File: src/rtl/data_mem_arbiter.sv
// Two-port arbiter in front of the data-memory BRAM, with a one-word-per-cycle zero-fill sequencer.
// Define ARB_ROUND_ROBIN_EN for round-robin contention handling; fixed priority (port 0) otherwise.
module data_mem_arbiter #(
    parameter int MEM_SIZE = 1024,
    parameter int IDX_W    = $clog2(MEM_SIZE)
) (
    input  logic        clk,
    input  logic        rst,
    input  logic        req0_valid,
    output logic        req0_ready,
    input  logic        req0_we,
    input  logic [31:0] req0_addr,
    input  logic [31:0] req0_wdata,
    input  logic        req1_valid,
    output logic        req1_ready,
    input  logic        req1_we,
    input  logic [31:0] req1_addr,
    input  logic [31:0] req1_wdata,
    output logic        rsp0_valid,
    output logic [31:0] rsp0_rdata,
    output logic        rsp1_valid,
    output logic [31:0] rsp1_rdata,
    input  logic        clear_start,
    output logic        clear_busy,
    output logic        clear_done,
    output logic [31:0] mem_read_addr,
    input  logic [31:0] mem_read_data,
    output logic [31:0] mem_write_addr,
    output logic [31:0] mem_write_data,
    output logic        mem_write_enable
);

    // state  | meaning
    // IDLE   | arbitrate requests, one grant per cycle
    // CLEAR  | zero-fill memory, requests held off
    typedef enum logic {S_IDLE, S_CLEAR} state_t;

    state_t           state_q, state_d;
    logic [IDX_W-1:0] cnt_q, cnt_d;
    logic             rsp_pend_q, rsp_pend_d;
    logic             rsp_port_q, rsp_port_d;
    logic             rsp_oob_q, rsp_oob_d;
    logic             done_q, done_d;

    logic             gnt_port;
    logic             sel_we;
    logic [31:0]      sel_addr;
    logic [31:0]      sel_wdata;
    logic             sel_oob;

`ifdef ARB_ROUND_ROBIN_EN
    logic             last_q, last_d;
`endif

    always_comb begin
        gnt_port = 1'b0;
        if (req0_valid && req1_valid) begin
`ifdef ARB_ROUND_ROBIN_EN
            gnt_port = ~last_q;
`else
            gnt_port = 1'b0;
`endif
        end else begin
            gnt_port = req1_valid;
        end
        sel_we    = gnt_port ? req1_we    : req0_we;
        sel_addr  = gnt_port ? req1_addr  : req0_addr;
        sel_wdata = gnt_port ? req1_wdata : req0_wdata;
        sel_oob   = (sel_addr >= 32'(MEM_SIZE));
    end

    always_comb begin
        state_d          = state_q;
        cnt_d            = cnt_q;
        rsp_pend_d       = 1'b0;
        rsp_port_d       = rsp_port_q;
        rsp_oob_d        = rsp_oob_q;
        done_d           = 1'b0;
        req0_ready       = 1'b0;
        req1_ready       = 1'b0;
        clear_busy       = 1'b0;
        mem_read_addr    = 32'h0;
        mem_write_addr   = 32'h0;
        mem_write_data   = 32'h0;
        mem_write_enable = 1'b0;
`ifdef ARB_ROUND_ROBIN_EN
        last_d           = last_q;
`endif
        case (state_q)
            S_IDLE: begin
                if (clear_start) begin
                    state_d = S_CLEAR;
                    cnt_d   = '0;
                end else if (rst && (req0_valid || req1_valid)) begin
                    req0_ready = ~gnt_port;
                    req1_ready = gnt_port;
`ifdef ARB_ROUND_ROBIN_EN
                    last_d     = gnt_port;
`endif
                    if (sel_we) begin
                        // Out-of-range writes are accepted but never reach the BRAM.
                        mem_write_enable = ~sel_oob;
                        mem_write_addr   = sel_addr;
                        mem_write_data   = sel_wdata;
                    end else begin
                        mem_read_addr = sel_addr;
                        rsp_pend_d    = 1'b1;
                        rsp_port_d    = gnt_port;
                        rsp_oob_d     = sel_oob;
                    end
                end
            end
            S_CLEAR: begin
                clear_busy       = 1'b1;
                mem_write_enable = 1'b1;
                mem_write_addr   = 32'(cnt_q);
                if (cnt_q == IDX_W'(MEM_SIZE - 1)) begin
                    state_d = S_IDLE;
                    done_d  = 1'b1;
                end else begin
                    cnt_d = cnt_q + IDX_W'(1);
                end
            end
            default: state_d = S_IDLE;
        endcase
    end

    always_comb begin
        rsp0_valid = rsp_pend_q & ~rsp_port_q;
        rsp1_valid = rsp_pend_q & rsp_port_q;
        rsp0_rdata = (rsp0_valid && !rsp_oob_q) ? mem_read_data : 32'h0;
        rsp1_rdata = (rsp1_valid && !rsp_oob_q) ? mem_read_data : 32'h0;
        clear_done = done_q;
    end

    always_ff @(posedge clk or negedge rst) begin
        if (!rst) begin
            state_q    <= S_IDLE;
            cnt_q      <= '0;
            rsp_pend_q <= 1'b0;
            rsp_port_q <= 1'b0;
            rsp_oob_q  <= 1'b0;
            done_q     <= 1'b0;
        end else begin
            state_q    <= state_d;
            cnt_q      <= cnt_d;
            rsp_pend_q <= rsp_pend_d;
            rsp_port_q <= rsp_port_d;
            rsp_oob_q  <= rsp_oob_d;
            done_q     <= done_d;
        end
    end

`ifdef ARB_ROUND_ROBIN_EN
    always_ff @(posedge clk or negedge rst) begin
        if (!rst) last_q <= 1'b1;
        else      last_q <= last_d;
    end
`endif

endmodule

File: config.mk
export PLATFORM = ihp-sg13g2
export DESIGN_NAME = data_mem_arbiter
export DESIGN_NICKNAME = d
export VERILOG_FILES = /design/src/rtl/data_mem_arbiter.sv
export SDC_FILE = /design/constraint.sdc
export NUM_CORES = 1
export LEC_CHECK = 0
export BUFFER_PORTS_ARGS = -buffer_cell sg13g2_buf_4
export CORE_MARGIN = 25
export CORE_UTILIZATION = 39
export CTS_CLUSTER_SIZE = 8
export DETAILED_ROUTE_END_ITERATION = 10
export GPL_ROUTABILITY_DRIVEN = 1
export PLACE_DENSITY = 0.84
export SYNTH_ARGS = -nofsm -noshare
export SYNTH_HDL_FRONTEND = slang
export SYNTH_SLANG_ARGS = --single-unit
File: constraint.sdc
create_clock -name clk -period 1.15 [get_ports clk]
set_input_delay 0.0575 -clock clk [delete_from_list [all_inputs] [get_ports clk]]
set_output_delay 0.0575 -clock clk [all_outputs]
set_load 0.05 [all_outputs]
==> results of run 1 <==
sequential cells by signal, indices dropped and copies added (netlist names):
name,flops
clear_done,1
cnt_q,10
rsp_oob_q,1
rsp_pend_q,1
rsp_port_q,1
state_q,1
cell type report:
class                   instances  area, um^2
repair buffers                404        6026
multi-input cells             355        3558
fillers                       440        1686
flip-flops and latches         15       738.5
clock buffers                   7       87.09
inverters                      10       54.43
clock inverters                 1       5.443
timing repair:
action / in CTS / in global routing
pin swaps: 2 / 7
setup endpoints to repair: 39 / 138
setup buffers: 0 / 9
gates resized for setup: 13 / 71
hold endpoints to repair: 0 / 0
logic make-up after synthesis:
| logic type | after synthesis | share of synthesized area |
|---|---|---|
| AO/OA/AOI/OAI | 64 | 0.1324 |
| XOR/XNOR | 1 | 0.002983 |
| buffers and inverters | 48 | 0.1242 |
| flip-flops | 15 | 0.1510 |
| multiplexers | 32 | 0.1193 |
| AND/OR/NAND/NOR | 258 | 0.4702 |
stage by stage:
step                      instances  hold slack, ns  cell area (um^2)
final                           792         0.06116             10470
after floorplan                 418          0.1545              4883
after global routing            792         0.05059             10470
after detailed placement        775          0.2541              9747
after global placement          773          0.2494              9732
after CTS                       783         0.05472              9901
cell usage after synthesis, drive strengths merged, types with 2 or more instances:
master  instances
and2          126
nand2          76
a21oi          42
buf            38
mux2           32
dfrbpq         15
o21ai          14
nand3          12
nor4           11
inv            10
nor2            9
nor2b           5
nor3            5
and4            4
a21o            3
a221oi          3
nand2b          3
or4             3
a22oi           2
cells in the final DEF (no fill, tap or decap), types with 4 or more instances in the layout:
cell,Yosys,routed
nand3_1,12,12
and2_2,0,8
and4_1,4,4
buf_4,3,306
inv_1,10,11
o21ai_1,14,14
mux2_1,32,32
a21oi_1,36,35
a21oi_2,6,7
and2_1,126,118
buf_1,8,40
buf_2,13,12
nor4_1,11,11
nor2_1,8,8
buf_8,14,52
nand2_1,75,75
dfrbpq_1,15,13
worst max-delay path by stage:
stage | start | endpoint | slack (ns) | depth (start not counted)
final | state_q | mem_read_addr[24] | 0.01 | 6
after global routing | state_q | mem_write_addr[4] | -0.06 | 6
after global placement | req1_valid | mem_read_addr[22] | 0.09 | 7
after CTS | req1_valid | mem_write_data[2] | 0.0008 | 10
after detailed placement | req1_valid | mem_write_data[11] | -0.08 | 9
after floorplan | state_q | mem_write_addr[0] | 0.01 | 5
worst max-delay path: cells and delay by family, from the launching register on:
| kind | cells | cell delay (ns) |
|---|---|---|
| and+or+nand+nor | 3 | 0.41 |
| buffers and inverters | 3 | 0.28 |
| DFF | 1 | 0.21 |
power by group through the flow:
| stage | Clock (W) | Combinational [W] | Sequential [W] |
|---|---|---|---|
| global route | 0.000339 | 0.00136 | 0.00102 |
| detailed placement | 0 | 0.00125 | 0.00101 |
| CTS | 0.000315 | 0.00126 | 0.00100 |
| floorplan | 0 | 0.000704 | 0.000959 |
| global placement | 0 | 0.00122 | 0.00100 |
| finish | 0.000309 | 0.00128 | 0.00101 |
per-layer routing:
metal	GRT usage	share of wire	vias up
Metal5	0	0	-
Metal2	0.3189	0.50	2134
Metal3	0.2150	0.46	158
Metal1	-	-	2148
Metal4	0.004685	0.042	0
==> results.sh, run 1 <==
export IMPL_die_area_mm2=0.02615
export IMPL_synth_warnings=1
export IMPL_synth_cell_types=32
export IMPL_wl_metal3_mm=12.62
export IMPL_antenna_found_initial=0
export IMPL_fin_util=0.8613
export IMPL_path_clk_slew_ns=0.04
export IMPL_ctsHoldBuffers=0
export IMPL_dp_worst_setup_slack_ns=-0.07754
export IMPL_worstPathRequired_ns=1.09
export IMPL_hold_class="in -> async"
export IMPL_nNetsFinal=958
export IMPL_reg2reg_depth=4
export IMPL_yosys_area_top_type="and2_1"
export IMPL_rsz0062_at_grt="true"
export IMPL_grt_pass1_vias=4338
export IMPL_drc=0
export IMPL_dr_pass1_iters=4
export IMPL_cp_slowest_cell="dfrbpq_2"
export IMPL_period_minus_slack_ns=1.136
export IMPL_initial_utilization=0.4004
export IMPL_internal_power_w=0.001709
export IMPL_wirelength_mm=27.52
export IMPL_hpwl_mm=24.32
export IMPL_rrSetupSlack_ns=0.06
export IMPL_tap_cells=0
export IMPL_cts_root_buf="buf_4"
export IMPL_grt_overflow=0
export IMPL_numCtsBuffers=5
export IMPL_vias=4440
export IMPL_maxCapViolCount=0
export IMPL_finalPower_w=0.002591
export IMPL_ant_nets=0
export IMPL_skew_ns=0.006194
export IMPL_ir_drop_v=0.01053
export IMPL_cp_slowest_stage_delay_ns=0.21
export IMPL_core_area_mm2=0.01215
export IMPL_cts_path_max_buffers=2
export IMPL_layout_setup_ws_ns=0.01399
export IMPL_hold_violations=0
export IMPL_h_tree_depth=2
export IMPL_max_slew_margin=0.9089
export IMPL_outcome="complete, no violations"
export IMPL_syn_num_nets=585
export IMPL_route_layer_metal2_wl_mm=13.74
export IMPL_place_gp_congestion=0.6631
export IMPL_fp_dieW_um=161.7
export IMPL_via_per_inst=5.606
export IMPL_end_kind="primary output"
export IMPL_rows=29
export IMPL_final_max_slew_viol_count=0
export IMPL_fin_crit_sh=0.9878
export IMPL_path_max_fanout=8
export IMPL_dr_wl_metal4_mm=1.159
export IMPL_reg2reg_from="cnt_q[0]"
export IMPL_clock_power_share=0.119
export IMPL_p_per_area_mw_per_mm2=247.5
export IMPL_pwr_share_comb=0.492
export IMPL_grt_usage=0.1317
export IMPL_grt_pass1_wl_mm=36.73
export IMPL_cts_sinks=15
export IMPL_diodes=0
export IMPL_io_buffers=333
export IMPL_yosys_area_top_type_share=0.2349
export IMPL_cts_tree="built"
export IMPL_wire_per_inst_um=34.74
export IMPL_tns_ns=0
export IMPL_crit_type="reg -> out"
export IMPL_drive_above_1_share=0.5025
export IMPL_dieHeight_um=161.7
export IMPL_worstPathArrival_ns=1.08
export IMPL_timing_rr_end="cnt_q[9]"
export IMPL_mappedNetlistArea_mm2=0.004866
export IMPL_fmax_mhz=880.3
export IMPL_avgSynthCellArea_um2=11.64
export IMPL_swShare=0.3402
export IMPL_worstMarginPinSlew_ns=0.2285
export IMPL_drv_fanout=0
export IMPL_synth_cells=418
export IMPL_seqPwrFrac=0.388
export IMPL_p_switching_w=0.0008815
export IMPL_syn_to_final_growth_pct=115.1
export IMPL_synthTopCellsByArea="and2_1, dfrbpq_1, mux2_1, nand2_1, buf_8"
export IMPL_grt_max_degree=9
export IMPL_clk_latency_ns=0.19
export IMPL_ys_flop_type="dfrbpq_1"
export IMPL_start_kind="register"
export IMPL_crit_chain="nor3_2 -> and3_2 -> buf_8 -> buf_8 -> and2_1 -> buf_8"
export IMPL_ys_ff_latch=15
export IMPL_num_io_pins=334
export IMPL_seq_area_frac_synth=0.1510
export IMPL_drt_iter0_markers=337
export IMPL_power_leakage_nw=256.2
export IMPL_final_setup_viol_count=0
export IMPL_crit_top_cell="buf_8"
No activity file was read; power rests on OpenSTA's default activity.
==> run 2, diff against run 1 <==
--- a/config.mk
+++ b/config.mk
@@ -7,10 +7,12 @@
 export LEC_CHECK = 0
 export BUFFER_PORTS_ARGS = -buffer_cell sg13g2_buf_4
+export CELL_PAD_IN_SITES_DETAIL_PLACEMENT = 1
+export CELL_PAD_IN_SITES_GLOBAL_PLACEMENT = 2
 export CORE_MARGIN = 25
-export CORE_UTILIZATION = 39
+export CORE_UTILIZATION = 18
 export CTS_CLUSTER_SIZE = 8
 export DETAILED_ROUTE_END_ITERATION = 10
 export GPL_ROUTABILITY_DRIVEN = 1
-export PLACE_DENSITY = 0.84
+export PLACE_DENSITY_LB_ADDON = 0.1
 export SYNTH_ARGS = -nofsm -noshare
 export SYNTH_HDL_FRONTEND = slang
==> constraint.sdc (replaced) <==
create_clock -name clk -period 1.15 [get_ports clk]
set_input_delay 0.1725 -clock clk [delete_from_list [all_inputs] [get_ports clk]]
set_output_delay 0.1725 -clock clk [all_outputs]
set_load 0.05 [all_outputs]
==> results.sh, run 2 (synthesis results as in run 1) <==
export IMPL_outcome="complete, but fails checks"
export IMPL_violations="negative setup slack"
export IMPL_mostFrequentLayoutCells="buf_8, buf_4, and2_1"
export IMPL_hold_class="in -> reg"
export IMPL_core_area_mm2=0.02660
export IMPL_max_slew_margin=0.9033
export IMPL_dpl_cell_area_mm2=0.01021
export IMPL_fin_crit_sh=1.069
export IMPL_start_kind="input port"
export IMPL_reg2reg_from="cnt_q[0]"
export IMPL_ir_drop_v=0.003487
export IMPL_hold_end="rsp_port_q"
export IMPL_rrSetupSlack_ns=0.12
export IMPL_clk_latency_ns=0.14
export IMPL_hold_violations=0
export IMPL_rsz0062_at_grt="true"
export IMPL_initial_utilization=0.1829
export IMPL_diodes=0
export IMPL_whs_ns=0.2657
export IMPL_layout_setup_ws_ns=-0.07967
export IMPL_numCtsBuffers=5
export IMPL_fillers=1788
export IMPL_final_max_slew_viol_count=0
export IMPL_wirelength_mm=31.32
export IMPL_maxCapViolCount=0
export IMPL_num_io_pins=334
export IMPL_dp_worst_setup_slack_ns=-0.2022
export IMPL_multi_input_area_mm2=0.003770
export IMPL_crit_top_cell="buf_16"
export IMPL_grt_usage=0.08745
export IMPL_nNetsFinal=1000
export IMPL_drc=0
export IMPL_largest_register="cnt_q"
export IMPL_cp_startpoint="req0_valid"
export IMPL_worstMarginPinSlew_ns=0.2425
export IMPL_path_clk_slew_ns=0.02
export IMPL_route_top_layer_used="Metal4"
export IMPL_hpwl_mm=27.61
export IMPL_fin_util=0.4863
export IMPL_fmax_mhz=813.2
export IMPL_rows=43
export IMPL_drt_iter0_markers=192
export IMPL_dr_wl_metal4_um=164
export IMPL_swShare=0.3236
export IMPL_internal_power_w=0.001950
export IMPL_end_kind="primary output"
export IMPL_grt_max_degree=9
export IMPL_worst_path_buf_inv=5
export IMPL_hold_start="req0_we"
export IMPL_antenna_found_initial=0
export IMPL_h_tree_depth=2
export IMPL_final_common_cell="buf_8"
export IMPL_syn_to_final_growth_pct=165.8
export IMPL_cts_path_max_buffers=2
export IMPL_crit_chain="buf_16 -> nand3b_1 -> a21oi_2 -> nand2_2 -> buf_8 -> buf_16 -> buf_16 -> a21oi_2 -> buf_8"
export IMPL_cts_root_buf="buf_8"
export IMPL_reg2reg_depth=4
export IMPL_final_instance_count_excl_fill=834
export IMPL_p_switching_w=0.0009332
export IMPL_worstPathArrival_ns=1.06
export IMPL_ant_nets=0
export IMPL_hold_depth=3
export IMPL_grt_pass1_vias=4791
export IMPL_path_max_fanout=8
export IMPL_grt_overflow=0
export IMPL_io_buffers=333
export IMPL_fin_area_mm2=0.01294
export IMPL_vias=4267
export IMPL_via_per_inst=5.116
export IMPL_dr_pass1_iters=4
export IMPL_power_leakage_nw=986.9
export IMPL_largest_register_ffs=10
export IMPL_place_gp_congestion=0.6400
export IMPL_cp_slowest_cell="nand3b_1"
export IMPL_ctsHoldBuffers=0
export IMPL_fp_dieW_um=214.4
export IMPL_seqCellArea_um2=740.3
export IMPL_tap_cells=0
export IMPL_p_per_area_mw_per_mm2=222.9
export IMPL_dieHeight_um=214.4
export IMPL_route_layer_metal2_wl_mm=17.76
export IMPL_period_minus_slack_ns=1.230
export IMPL_cts_sinks=15
export IMPL_cp_slowest_stage_delay_ns=0.14
export IMPL_die_area_mm2=0.04598
export IMPL_grt_pass1_wl_mm=42.96
export IMPL_timing_rr_end="cnt_q[2]"
export IMPL_final_setup_viol_count=91
export IMPL_pwr_share_comb=0.480
export IMPL_seqPwrFrac=0.345
export IMPL_wire_per_inst_um=37.55
export IMPL_clock_power_share=0.175
export IMPL_wl_metal3_mm=13.39
export IMPL_worstPathRequired_ns=0.98
export IMPL_drv_fanout=0
export IMPL_cts_tree="built"
export IMPL_post_place_cells=805
export IMPL_drive_above_1_share=0.5612
export IMPL_cpLargestDelayFamily="buffers and inverters"
export IMPL_skew_ns=0.002342
export IMPL_crit_type="in -> out"
## run 2: area by class of cell
type / count / share of cell area
timing repair buffer: 446 / 0.6360
clock buffer: 7 / 0.01024
sequential: 15 / 0.05722
multi-input combinational: 355 / 0.2914
inverter: 10 / 0.004628
clock inverter: 1 / 0.0004208
## run 2: worst reg2reg max path: stages, from the launching register on
cell and delay, ns:
dfrbpq_1 0.24, nand3_1 0.24, nor3_2 0.22, nor3_2 0.07, a221oi_1 0.12
## run 2: power groups by stage
stage / logic (W) / registers (W) / clock network, W
after floorplan: 0.000705 / 0.000959 / 0
after global placement: 0.00129 / 0.000991 / 0
after detailed placement: 0.00131 / 0.000999 / 0
after CTS: 0.00139 / 0.000994 / 0.000513
after global routing: 0.00149 / 0.00101 / 0.000541
final: 0.00139 / 0.000994 / 0.000504
## run 2: repair_timing
item	in CTS	in global routing
hold endpoints to repair	0	0
pin swaps	13	69
resized for setup	232	50
setup endpoints to repair	155	162
setup buffers	15	14
## run 2: how the worst max path moves through the flow
| stage | endpoint | cells past startpoint | slack (ns) |
|---|---|---|---|
| after global routing | mem_write_enable | 7 | -0.16 |
| after global placement | mem_write_enable | 6 | -0.19 |
| after CTS | mem_read_addr[18] | 8 | -0.12 |
| after detailed placement | mem_read_addr[25] | 7 | -0.20 |
| after floorplan | mem_write_data[11] | 6 | -0.06 |
| final | mem_write_data[20] | 9 | -0.08 |
## run 2: per-layer routing
layer | GRT usage | vias up
Metal5 | 0 | -
Metal1 | - | 2232
Metal4 | 0 | 0
Metal2 | 0.2255 | 2018
Metal3 | 0.1342 | 17
## run 2: metrics by stage
step | TNS [ns] | total power [W]
floorplan | -1.446 | 0.001664
global placement | -11.64 | 0.002282
detailed placement | -14.21 | 0.002314
CTS | -7.555 | 0.002897
global route | -12.73 | 0.003043
finish | -4.804 | 0.002884
